$ cat config.mk
export PLATFORM = ihp-sg13g2
export DESIGN_NAME = booth_seq_mul
export DESIGN_NICKNAME = d
export VERILOG_FILES = /design/src/rtl/booth_seq_mul.sv
export SDC_FILE = /design/constraint.sdc
export NUM_CORES = 1
export LEC_CHECK = 0
export BUFFER_PORTS_ARGS = -buffer_cell sg13g2_buf_4
export CORE_UTILIZATION = 63
export DETAILED_ROUTE_END_ITERATION = 10
export PLACE_DENSITY = 0.87
export SYNTH_ARGS = -nofsm -noshare
export SYNTH_HDL_FRONTEND = slang
export SYNTH_SLANG_ARGS = --single-unit
export TNS_END_PERCENT = 10
$ cat constraint.sdc
create_clock -name clk -period 4.55 [get_ports clk]
set_clock_uncertainty 0.1 [all_clocks]
set_input_delay 0.455 -clock clk [delete_from_list [all_inputs] [get_ports clk]]
set_output_delay 0.455 -clock clk [all_outputs]
set_load 0.02 [all_outputs]
$ cat src/rtl/booth_seq_mul.sv
// booth_seq_mul: iterative Booth multiplier, one add/sub + arithmetic-shift step per clock.
//
// Operands are extended by one bit (sign or zero, per is_signed), so the same Booth
// datapath handles signed and unsigned products.
//
// Build option: define BOOTH_RADIX4_EN for the radix-4 datapath. It retires two
// multiplier bits per cycle and gives the same results. Ports are identical in both builds.
//
// Ports:
//   clk, rst_n            clock (rising edge), async active-low reset
//   in_valid / in_ready   operand handshake; a, b, is_signed are sampled on acceptance
//   a, b     [WIDTH]      multiplicand / multiplier
//   out_valid / out_ready product handshake; p is held until it is consumed
//   p        [2*WIDTH]    product (two's complement or unsigned magnitude)
//   busy                  high while iterating
module booth_seq_mul #(
  parameter int WIDTH = 8
) (
  input  logic               clk,
  input  logic               rst_n,
  input  logic               in_valid,
  output logic               in_ready,
  input  logic [WIDTH-1:0]   a,
  input  logic [WIDTH-1:0]   b,
  input  logic               is_signed,
  output logic               out_valid,
  input  logic               out_ready,
  output logic [2*WIDTH-1:0] p,
  output logic               busy
);

  localparam int CNT_W = $clog2(WIDTH + 2);
  localparam int N     = WIDTH + 1;
`ifdef BOOTH_RADIX4_EN
  localparam int NI    = N + (N % 2);   // even width so bits pair up
  localparam int STEPS = NI / 2;
`else
  localparam int NI    = N;
  localparam int STEPS = N;
`endif

  typedef enum logic [1:0] {IDLE, RUN, DONE} state_e;

  typedef struct packed {
    logic [WIDTH-1:0] a;
    logic [WIDTH-1:0] b;
    logic             is_signed;
  } req_t;

  req_t req;
  assign req = '{a: a, b: b, is_signed: is_signed};

  state_e             state_q, state_d;
  logic [NI-1:0]      acc_q, acc_d;
  logic [NI-1:0]      q_q, q_d;
  logic               q1_q, q1_d;
  logic [NI-1:0]      m_q, m_d;
  logic [CNT_W-1:0]   cnt_q, cnt_d;
  logic [2*WIDTH-1:0] p_q, p_d;

  logic [NI-1:0]      ext_a, ext_b;
  logic [NI-1:0]      acc_nx, q_nx;
  logic               q1_nx;
  logic [2*NI-1:0]    aq_nx;

  assign ext_a = {{(NI-WIDTH){req.is_signed & req.a[WIDTH-1]}}, req.a};
  assign ext_b = {{(NI-WIDTH){req.is_signed & req.b[WIDTH-1]}}, req.b};

  // One Booth step: add/sub, then arithmetic shift of {A,Q,q_1}.
`ifdef BOOTH_RADIX4_EN
  logic [NI:0] m_ext, pp, sum;
  always_comb begin
    m_ext = {m_q[NI-1], m_q};
    case ({q_q[1:0], q1_q})
      3'b001, 3'b010: pp = m_ext;
      3'b011:         pp = {m_q, 1'b0};
      3'b100:         pp = -{m_q, 1'b0};
      3'b101, 3'b110: pp = -m_ext;
      default:        pp = '0;
    endcase
    // One guard bit keeps A +/- 2M from overflowing before the shift by 2.
    sum    = {acc_q[NI-1], acc_q} + pp;
    acc_nx = {sum[NI], sum[NI:2]};
    q_nx   = {sum[1:0], q_q[NI-1:2]};
    q1_nx  = q_q[1];
  end
`else
  logic [NI-1:0] sum;
  always_comb begin
    case ({q_q[0], q1_q})
      2'b01:   sum = acc_q + m_q;
      2'b10:   sum = acc_q - m_q;
      default: sum = acc_q;
    endcase
    acc_nx = {sum[NI-1], sum[NI-1:1]};
    q_nx   = {sum[0], q_q[NI-1:1]};
    q1_nx  = q_q[0];
  end
`endif

  assign aq_nx = {acc_nx, q_nx};

  always_comb begin
    state_d = state_q;
    acc_d   = acc_q;
    q_d     = q_q;
    q1_d    = q1_q;
    m_d     = m_q;
    cnt_d   = cnt_q;
    p_d     = p_q;
    case (state_q)
      IDLE: begin
        if (in_valid) begin
          acc_d   = '0;
          q_d     = ext_b;
          q1_d    = 1'b0;
          m_d     = ext_a;
          cnt_d   = CNT_W'(STEPS);
          state_d = RUN;
        end
      end
      RUN: begin
        acc_d = acc_nx;
        q_d   = q_nx;
        q1_d  = q1_nx;
        cnt_d = cnt_q - CNT_W'(1);
        if (cnt_q == CNT_W'(1)) begin
          // Product modulo 2^(2*WIDTH); the extension bits above it are discarded.
          p_d     = aq_nx[2*WIDTH-1:0];
          state_d = DONE;
        end
      end
      DONE: begin
        if (out_ready) state_d = IDLE;
      end
      default: state_d = IDLE;
    endcase
  end

  always_ff @(posedge clk or negedge rst_n) begin
    if (!rst_n) begin
      state_q <= IDLE;
      acc_q   <= '0;
      q_q     <= '0;
      q1_q    <= 1'b0;
      m_q     <= '0;
      cnt_q   <= '0;
      p_q     <= '0;
    end else begin
      state_q <= state_d;
      acc_q   <= acc_d;
      q_q     <= q_d;
      q1_q    <= q1_d;
      m_q     <= m_d;
      cnt_q   <= cnt_d;
      p_q     <= p_d;
    end
  end

  assign in_ready  = (state_q == IDLE);
  assign out_valid = (state_q == DONE);
  assign busy      = (state_q == RUN);
  assign p         = p_q;

endmodule

**Word-level counts from Yosys, hierarchy flattened**

Cells that the tools add are included.

- Reductions and logical operators: 6
- Add/subtract/negate cells: 3
- Bitwise gates (word level): 2
- Multiplexer cells: 13
- Equality and inequality tests: 8

Operators by type and width:

| cell | number |
|---|---|
| $pmux 9 s2 | 3 |
| $mux 9 | 2 |
| $add 9x9->9 | 1 |
| $sub 9x9->9 | 1 |
| $pmux 4 s2 | 1 |
| $mux 2 | 3 |
| $pmux 2 s3 | 1 |
| $reduce_and 2->1 | 3 |
| $eq 2x1->1 const B | 2 |
| $eq 2x2->1 const B | 2 |
| $eq 4x1->1 const B | 1 |
| $mux 4 | 1 |
| $ne 2x1->1 const B | 2 |
| $sub 4x1->4 const B | 1 |
| $reduce_and 3->1 | 1 |
| $and 1x1->1 | 2 |
| $logic_not 2->1 | 1 |
| $ne 2x2->1 const B | 1 |
| $pmux 1 s2 | 1 |
| $reduce_bool 2->1 | 1 |
| $mux 1 | 1 |

- Flip-flop bits (word level): 50
- Bits of input ports: 21
- Logic and storage cells: 39
- Output and inout port bits: 19

**Depth between registers and ports, before layout**

Gate-level depths: netlist of run 1.

- Depth after elaboration: 3
- Mapped depth: 13
- Mapped depth without buffers: 10

**Least setup slack after synthesis of run 1**

No wires, ideal clock.

- Path type: reg2reg
- Start: register q1_q
- End: register p_q[13], in the netlist p[13]
- Required time: 4,323 ps
- Slack: 2,825 ps
- Arrival: 1,498 ps
- Setup time: 127 ps
- Period minus slack after synthesis: 1,725 ps
- Path buffers: 0
- Cell stages (with the launch flop): 11
- Cell sequence: dfrbpq_1 nand2b_2 a22oi_1 a22oi_1 a221oi_1 nand3_1 mux2_1 o21ai_1 and2_1 or3_1 a22oi_1

- Word-level cells in the longest chain between the ends: 2
- Elaborated cells between the ends (all ways): 3
- Classes of those cells: eq/ne: 2; mux: 1

RTL lines:

| item | line | RTL |
|---|---|---|
| from (decl) | 56 | `logic q1_q, q1_d;` |
| from (signal assigned) | 153 | `q1_q <= q1_d;` |
| $eq 2x2->1 or $eq 2x1->1 (tied branches) | 90 | `case ({q_q[0], q1_q})` |
| $pmux 9 s2 * | 90 |  |
| to (signal assigned) | 156 | `p_q <= p_d;` |
| to (decl) | 59 | `logic [2*WIDTH-1:0] p_q, p_d;` |

Mark *: on every way between the ends. The rest lies on a longest branch, timed or not.
A chain may end at the register's enable or synchronous reset.

**Worst setup path after layout of run 1**

- Start: register m_q[0]
- End: register p_q[15], in the netlist p[15]

- Word-level cells in the longest chain between the ends: 2
- Elaborated cells between the ends (all ways): 3
- Classes of those cells: add/sub: 2; mux: 1

RTL lines:

| item | line | RTL |
|---|---|---|
| from (decl) | 57 | `logic [NI-1:0] m_q, m_d;` |
| from (signal assigned) | 154 | `m_q <= m_d;` |
| $sub 9x9->9 or $add 9x9->9 (tied branches) | 92, 91 |  |
| $pmux 9 s2 * | 90 |  |

Marked as above.

==> reports/qor.yml, run 1 <==
r2r_end: "p[15]"
io_pins: 40
num_rows: 23
worstMarginPinSlew_ns: 0.5210
portBuffers: 39
synth_top_area_share_pct: 45.66
syn_area_mm2: 0.005258
drv_fanout: 0
rsz0062_at_grt: "no"
clock_latency_ns: 0.23
leakagePower_nw: 156.9
drv_slew: 0
grt_overflow: 0
worstHoldPathType: "reg2reg"
diodes: 0
endpoint_kind: "register"
die_w_um: 126.4
synth_top_cell_by_area: "dfrbpq_1"
min_from: "p[9]"
antenna_found_initial: 0
synthesis.nets: 365
ys_seq_area_share_pct: 45.66
synth-seq-cells: 49
gp_congestion: 0.4685
power.density_mw_per_mm2: 354.0
power.total_mw: 2.125
start_util_pct: 66.67
dpl_cell_area_mm2: 0.005833
max_freq_mhz: 481.0
numCtsBuffers: 9
fin_util_pct: 76.10
r2r-start: "m_q[0]"
drt-metal2-wl_um: 4959
status: "completed"
crit_end: "p[15]"
nWellTaps: 0
drive_above_1_share_pct: 13.02
post-route-period-util_pct: 45.69
crit_path_start_kind: "register"
critical_path_required_ns: 4.56
dr.pass1.iters: 4
yosysWarningCount: 1
worstSetupPathType: "reg2reg"
dp_hpwl_um: 7266
design_area_mm2: 0.006002
h-tree-depth: 3
cts.sinks: 49
comb_power_share_pct: 46.3
via_count: 2550
grt_pass1_vias: 2504
die_area_mm2: 0.01597
layout.nets: 423
cp-startpoint: "m_q[0]"
area_delta_synth_final_pct: 14.15
synthTopCellsByCount: "dfrbpq_1, o21ai_1, nand2_1"
sw_frac_of_total_pct: 35.86
cts_setup_buffers: 0
clock_power_share_pct: 8.2
netlist_top_cells_area: "dfrbpq_1, o21ai_1, nand2_1"
drv_cap: 0
p_seq_share_pct: 45.4
clk_pin_slew_ns: 0.05
drt_iter0_markers: 119
cts_hold_buf: 0
p_sw_uw: 762.0
dieHeight_um: 126.4
route.detailed.drc: 0
syn-instance-count: 344
avgRoutedWirePerCell_um: 22.13
setup_viol: 0
internal-power_mw: 1.363
r2r_cells: 11
grt_max_degree: 9
cts_root_buf: "buf_4"
dominantRegCellSynth: "dfrbpq_1"
track_usage_pct: 8.223
crit_fanout: 8
wirelength_um: 9005
ff2ff_setup_slack_ns: 2.47
hold_viol: 0
viasPerCell: 6.265
slew_headroom_pct: 79.22
cts_buffer_depth: 2
crit_arrival_ns: 2.09
fin_setup_tns_ns: 0
ys_types: 33
grt_pass1_wl_um: 14710
synth.avg_cell_area_um2: 15.29
hold-worst-slack_ns: 0.1931
min_period_ns: 2.079
nFillCells: 339
wl_metal4_um: 334
peakVddDrop_uv: 7577
metal3_length_um: 3711
core-area_mm2: 0.007887
cts_tree: "built"
cts_resized: 0
ant_nets: 0
kinds of logic (layout without fill, tap and decap cells):
logic type / after synthesis / in the layout / share of synthesized area, %
and+or+nand+nor: 143 / 143 / 23.85
AOI/OAI and AO/OA: 89 / 89 / 16.45
buffers and inverters: 35 / 98 / 5.280
DFF: 49 / 49 / 45.66
muxes: 15 / 15 / 5.176
xor gates and xnor gates: 13 / 13 / 3.589
per-layer routing:
metal   vias to the layer above  global-route usage [%]  part of all wire [%]
Metal4                        0                       0                   3.7
Metal2                     1125                   22.13                    55
Metal5                        -                       0                     0
Metal3                       66                   12.00                    41
Metal1                     1359                       -                     -
metrics by stage:
step                      setup slack (ns)  instances
after global routing                 2.280        407
after CTS                            2.490        407
final                                2.471        407
after detailed placement             2.502        391
after floorplan                      2.825        344
after global placement               2.657        391
worst min-delay path by stage:
stage | depth (start not counted) | end
after floorplan | 2 | q_q[1]
after global placement | 2 | p[11]
after detailed placement | 2 | p[9]
after CTS | 2 | p[10]
after global routing | 2 | p[9]
final | 2 | p[9]
worst max-delay path: stages (launching register included):
cell      delay (ns)
dfrbpq_1        0.22
buf_1           0.16
nand2b_1        0.10
a22oi_1         0.10
a22oi_1         0.19
a221oi_1        0.23
nand4_1         0.18
a22oi_1         0.19
a21oi_2         0.08
nor4_1          0.24
o21ai_1         0.11
nand3_1         0.06
sequential cells by signal, summed over array words and instances, names as in the netlist:
name	count
acc_q	8
state_q	2
m_q	9
q_q	9
cnt_q	4
q1_q	1
p	16
power by group through the flow:
stage	Combinational, mW	Sequential (mW)	Clock, mW
floorplan	0.731	0.968	0
global placement	0.949	0.968	0
detailed placement	0.973	0.974	0
CTS	0.980	0.966	0.177
global route	1.09	0.983	0.196
finish	0.985	0.966	0.175
cell usage in the layout (no fill, tap or decap), types with 14 or more instances in the layout:
cell      synthesis  routed
nor2_1           22      22
buf_4             4      48
and2_1           14      14
mux2_1           15      15
dfrbpq_1         49      49
a21oi_1          19      19
nand2_1          46      46
inv_1            14      21
buf_1            13      28
o21ai_1          49      49
area by class of cell:
| class | count | area, µm² | area share [%] |
|---|---|---|---|
| multi-input cells | 260 | 2580 | 42.99 |
| flip-flops and latches | 49 | 2400 | 39.99 |
| repair buffers | 67 | 769.3 | 12.82 |
| clock buffers | 9 | 130.6 | 2.177 |
| inverters | 15 | 83.46 | 1.391 |
| clock inverters | 7 | 38.10 | 0.6348 |
Note: power is estimated with default switching activity, not from simulation.
==> inputs of run 2 (changes only) <==
Settings changed: CORE_UTILIZATION 63 to 58, PLACE_DENSITY 0.87 to 0.8.
Clock period 4.55 ns to 2 ns, I/O delays scaled along.
==> reports/qor.yml, run 2 (same netlist as run 1, synthesis figures left out) <==
worstMarginPinSlew_ns: 0.3943  # -0.1267 ns
dp_hpwl_um: 7485  # +3.0%
clk_pin_slew_ns: 0.05  # about the same
layout.nets: 439  # +3.8%
cts_buffer_depth: 2  # unchanged
wirelength_um: 9530  # +5.8%
drive_above_1_share_pct: 13.95  # +0.93 points
core-area_mm2: 0.008578  # +8.8%
crit_path_start_kind: "register"
final_common_cell: "o21ai_1"
post-route-period-util_pct: 95.43  # +50 points
gp_congestion: 0.4683  # about the same
wl_metal4_um: 204  # -39%
avgRoutedWirePerCell_um: 22.53  # +1.8%
leakagePower_nw: 190.3  # +21%
dieHeight_um: 130.2  # +3.1%
metal3_length_um: 3883  # +4.6%
critPathMaxStageDelay_ns: 0.21  # -0.03 ns
clock_latency_ns: 0.23  # about the same
nWellTaps: 0  # unchanged
cp-startpoint: "m_q[0]"
status: "completed"
drv_slew: 0  # unchanged
drv_cap: 0  # unchanged
cts_root_buf: "buf_4"
min_period_ns: 1.909  # -0.1702 ns
grt_pass1_vias: 2481  # -0.92%
crit_arrival_ns: 1.91  # -0.18 ns
power.density_mw_per_mm2: 804.5  # +130%
grt_pass1_wl_um: 15130  # +2.8%
num_rows: 24  # +4.3%
final_cells: 423  # +3.9%
grt_max_degree: 9  # unchanged
layout_common_cells: "o21ai_1, buf_4, dfrbpq_1"
numCtsBuffers: 9  # unchanged
peakVddDrop_uv: 5459  # -28%
via_count: 2592  # +1.6%
h-tree-depth: 3  # unchanged
hold-worst-slack_ns: 0.03068  # -0.1624 ns
hold_viol: 0  # unchanged
slew_headroom_pct: 84.28  # +5.1 points
dp_cells: 394  # +0.77%
r2r-start: "m_q[0]"
regArea_mm2: 0.002404  # +0.15%
max_freq_mhz: 523.9  # +8.9%
cts_tree: "built"
fin_setup_tns_ns: 0  # unchanged
critPathTopFamily: "compound AO/OA/AOI/OAI gates"
slowest_stage: "dfrbpq_2"
critical_path.most_common_cell: "nand4_1"
drv_fanout: 0  # unchanged
viasPerCell: 6.128  # -2.2%
dr.pass1.iters: 4  # unchanged
drt-metal2-wl_um: 5442  # +9.7%
worstSetupPathType: "reg2reg"
nFillCells: 398  # +17%
critPathBufInv: 1  # unchanged
route.detailed.drc: 0  # unchanged
timing.final.ws_setup_ns: 0.09133  # -2.380 ns
antenna_found_initial: 0  # unchanged
post-place-ws_ns: 0.04121  # -2.461 ns
die_w_um: 130.2  # +3.1%
area_delta_synth_final_pct: 17.12
diodes: 0  # unchanged
worstHoldPathType: "in2reg"
track_usage_pct: 7.712  # -0.51 points
crit_fanout: 6  # -2
setup_viol: 0  # unchanged
multi_input_area_mm2: 0.002605  # +0.98%
ant_nets: 0  # unchanged
largest_reg_flops: 16  # unchanged
start_util_pct: 61.29  # -5.4 points
critical_path_required_ns: 2.01  # -2.55 ns
cts.sinks: 49  # unchanged
fin_util_pct: 71.79  # -4.3 points
drt_iter0_markers: 139  # +17%
die_area_mm2: 0.01696  # +6.2%
endpoint_kind: "register"
min_from: "a[2]"
grt_overflow: 0  # unchanged
portBuffers: 39  # unchanged
io_pins: 40  # unchanged
crit_chain: "buf_1, nor3_2, or3_1, and2_1, a221oi_1, nand4_1, a22oi_1, a21oi_2, o21ai_1, a21o_1, nand4_1"
[run 2: changes by cell type in the layout (fill, tap and decap cells not counted), moves of 2 or more]
cell / before / now
buf_1: 28 / 42
nor3_1: 11 / 9
dfrbpq_1: 49 / 47
nor3_2: 0 / 2
dfrbpq_2: 0 / 2
[run 2: path summary, 6_finish.rpt]
kind                               to  cells after the start  slack [ns]
min in group asynchronous      m_q[8]                      1        0.08
setup / recovery             acc_q[7]                     11        0.09
hold reg to reg                 p[12]                      2        0.19
hold / removal                 m_q[2]                      3        0.03
setup reg to reg             acc_q[7]                     11        0.09
max in group asynchronous  state_q[0]                      3        1.28
[run 2: per-layer routing]
| layer | up-vias | global-route usage [%] | part of all wire [%] |
|---|---|---|---|
| Metal1 | 1392 | - | - |
| Metal2 | 1154 | 20.55 | 57 |
| Metal3 | 46 | 11.46 | 41 |
| Metal4 | 0 | 0 | 2.1 |
| Metal5 | - | 0 | 0 |
[run 2: area by class of cell]
cell class              instances  area share [%]
flip-flops and latches         49           39.04
clock buffers                   9           2.121
multi-input cells             260           42.31
repair buffers                 83           14.56
clock inverters                 7          0.6187
inverters                      15           1.355
[run 2: what timing repair did]
item,4_1_cts,5_1_grt
endpoints found under the hold margin,0,1
setup buffers,0,12
hold buffers,0,1
resized for setup,0,6
setup endpoints to repair,0,8
[run 2: power breakdown]
part           switching (mW)  internal (mW)
logic                    1.31           1.03
registers               0.255           1.96
clock network           0.218          0.176
[run 2: worst register-to-register path: stages, from the launching register on]
cell and delay (ns):
dfrbpq_2 0.21, buf_1 0.10, nor3_2 0.05, or3_1 0.17, and2_1 0.12, a221oi_1 0.18
nand4_1 0.19, a22oi_1 0.21, a21oi_2 0.10, o21ai_1 0.13, a21o_1 0.14, nand4_1 0.09
[run 2: per-stage QoR]
stage / total power [mW] / instance area, µm²
after floorplan: 3.865 / 5258
after global placement: 4.393 / 5855
after detailed placement: 4.464 / 5855
after CTS: 4.866 / 6024
after global routing: 5.288 / 6158
final: 4.954 / 6158
==> inputs of run 3 (changes only) <==
Settings changed: CELL_PAD_IN_SITES_DETAIL_PLACEMENT set to 1, CELL_PAD_IN_SITES_GLOBAL_PLACEMENT set to 2, CORE_UTILIZATION 58 to 38.
==> reports/qor.yml, run 3 (same netlist as run 1, synthesis figures left out) <==
max_freq_mhz: 521.6  # -0.45%
grt_pass1_vias: 2685  # +8.2%
crit_arrival_ns: 1.93  # +0.02 ns
cts_tree: "built"
ant_nets: 0  # unchanged
worstHoldPathType: "in2reg"
grt_max_degree: 9  # unchanged
die_w_um: 152.6  # +17%
cts.sinks: 49  # unchanged
drt_iter0_markers: 159  # +14%
min_period_ns: 1.917  # +0.008596 ns
worstSetupPathType: "reg2reg"
status: "completed"
drv_cap: 0  # unchanged
grt_overflow: 0  # unchanged
setup_viol: 0  # unchanged
leakagePower_nw: 435.5  # +130%
post-place-ws_ns: 0.04296  # +0.001749 ns
cts_root_buf: "buf_4"
timing.final.ws_setup_ns: 0.08273  # -0.008596 ns
clock_latency_ns: 0.23  # about the same
largest_reg_flops: 16  # unchanged
avgRoutedWirePerCell_um: 26.00  # +15%
final_cells: 418  # -1.2%
layout.nets: 434  # -1.1%
h-tree-depth: 3  # unchanged
slew_headroom_pct: 81.20  # -3.1 points
nWellTaps: 0  # unchanged
worstMarginPinSlew_ns: 0.4714  # +0.07709 ns
die_area_mm2: 0.02330  # +37%
crit_path_start_kind: "register"
io_pins: 40  # unchanged
power.total_mw: 5.013  # +1.2%
r2r_cells: 10  # -1
cts_buffer_depth: 2  # unchanged
critical_path_required_ns: 2.01  # about the same
antenna_found_initial: 0  # unchanged
power.density_mw_per_mm2: 817.4  # +1.6%
via_count: 2573  # -0.73%
hold_depth: 3  # unchanged
dp_cells: 393  # -0.25%
portBuffers: 39  # unchanged
track_usage_pct: 6.315  # -1.4 points
hold_viol: 0  # unchanged
dieHeight_um: 152.6  # +17%
core-area_mm2: 0.01328  # +55%
design_area_mm2: 0.006133  # -0.41%
dpl_cell_area_mm2: 0.005862  # +0.12%
post-route-period-util_pct: 95.86  # +0.43 points
drive_above_1_share_pct: 15.55  # +1.6 points
grt_pass1_wl_um: 17090  # +13%
route.detailed.drc: 0  # unchanged
gp_congestion: 0.4544  # -3.0%
drv_slew: 0  # unchanged
peakVddDrop_uv: 6273  # +15%
layout_common_cells: "o21ai_1, buf_4, nand2_1"
hold-worst-slack_ns: 0.02149  # -0.009195 ns
clk_pin_slew_ns: 0.05  # about the same
dp_hpwl_um: 8281  # +11%
endpoint_kind: "register"
area_delta_synth_final_pct: 16.63
wirelength_um: 10870  # +14%
dr.pass1.iters: 4  # unchanged
numCtsBuffers: 9  # unchanged
drv_fanout: 0  # unchanged
start_util_pct: 39.59  # -22 points
viasPerCell: 6.156  # +0.45%
crit_fanout: 6  # unchanged
num_rows: 30  # +25%
diodes: 0  # unchanged
[run 3: cell count changes in the layout (fill, tap and decap cells not counted), moves of 2 or more]
cell,change
dfrbpq_1,-2
buf_1,-9
buf_2,+3
dfrbpq_2,+2
[run 3: worst paths after layout]
kind / endpoint / startpoint / slack [ns]
setup / recovery: p[15] / q1_q / 0.08
hold / removal: m_q[4] / a[4] / 0.02
setup reg to reg: p[15] / q1_q / 0.08
hold reg to reg: p[10] / p[10] / 0.19
max in group asynchronous: q_q[1] / rst_n / 1.20
min in group asynchronous: m_q[6] / rst_n / 0.07
[run 3: area by class of cell]
type                       instances  area (µm²)
clock buffer                       9       130.6
clock inverter                     7       38.10
fill                             949        7149
inverter                          15       83.46
multi-input combinational        260        2600
sequential                        49        2408
timing repair buffer              78       872.7
[run 3: through the flow]
stage	utilization [%]	setup TNS, ns
after global placement	44.14	0
after CTS	45.41	0
final	46.17	0
after floorplan	-	0
after global routing	46.17	-0.1216
after detailed placement	44.14	0
[run 3: what timing repair did]
| action | 4_1_cts | 5_1_grt |
|---|---|---|
| setup buffers | 0 | 8 |
| endpoints found under the setup margin | 0 | 7 |
| endpoints found under the hold margin | 0 | 1 |
| hold buffers | 0 | 1 |
| gates resized for setup | 0 | 7 |
[run 3: report_power, final]
group | internal, mW | switching [mW] | total, mW
clock | 0.177 | 0.235 | 0.412
combinational | 1.04 | 1.35 | 2.38
sequential | 1.96 | 0.257 | 2.22
[run 3: routing by layer]
layer | global-route usage (%) | up-vias | wire [µm]
Metal1 | - | 1379 | -
Metal2 | 16.52 | 1169 | 6358
Metal4 | 0 | 0 | 153
Metal5 | 0 | - | 0
Metal3 | 9.590 | 25 | 4355
[run 3: critical path, stage by stage (launching register included)]
cell and delay (ns):
dfrbpq_2 0.20, nand2b_2 0.16, a22oi_1 0.12, a22oi_1 0.15, a221oi_1 0.21, nand4_1 0.20, a22oi_1 0.19, a21oi_2 0.10
or4_1 0.23, nand4_1 0.06, nand3_1 0.07
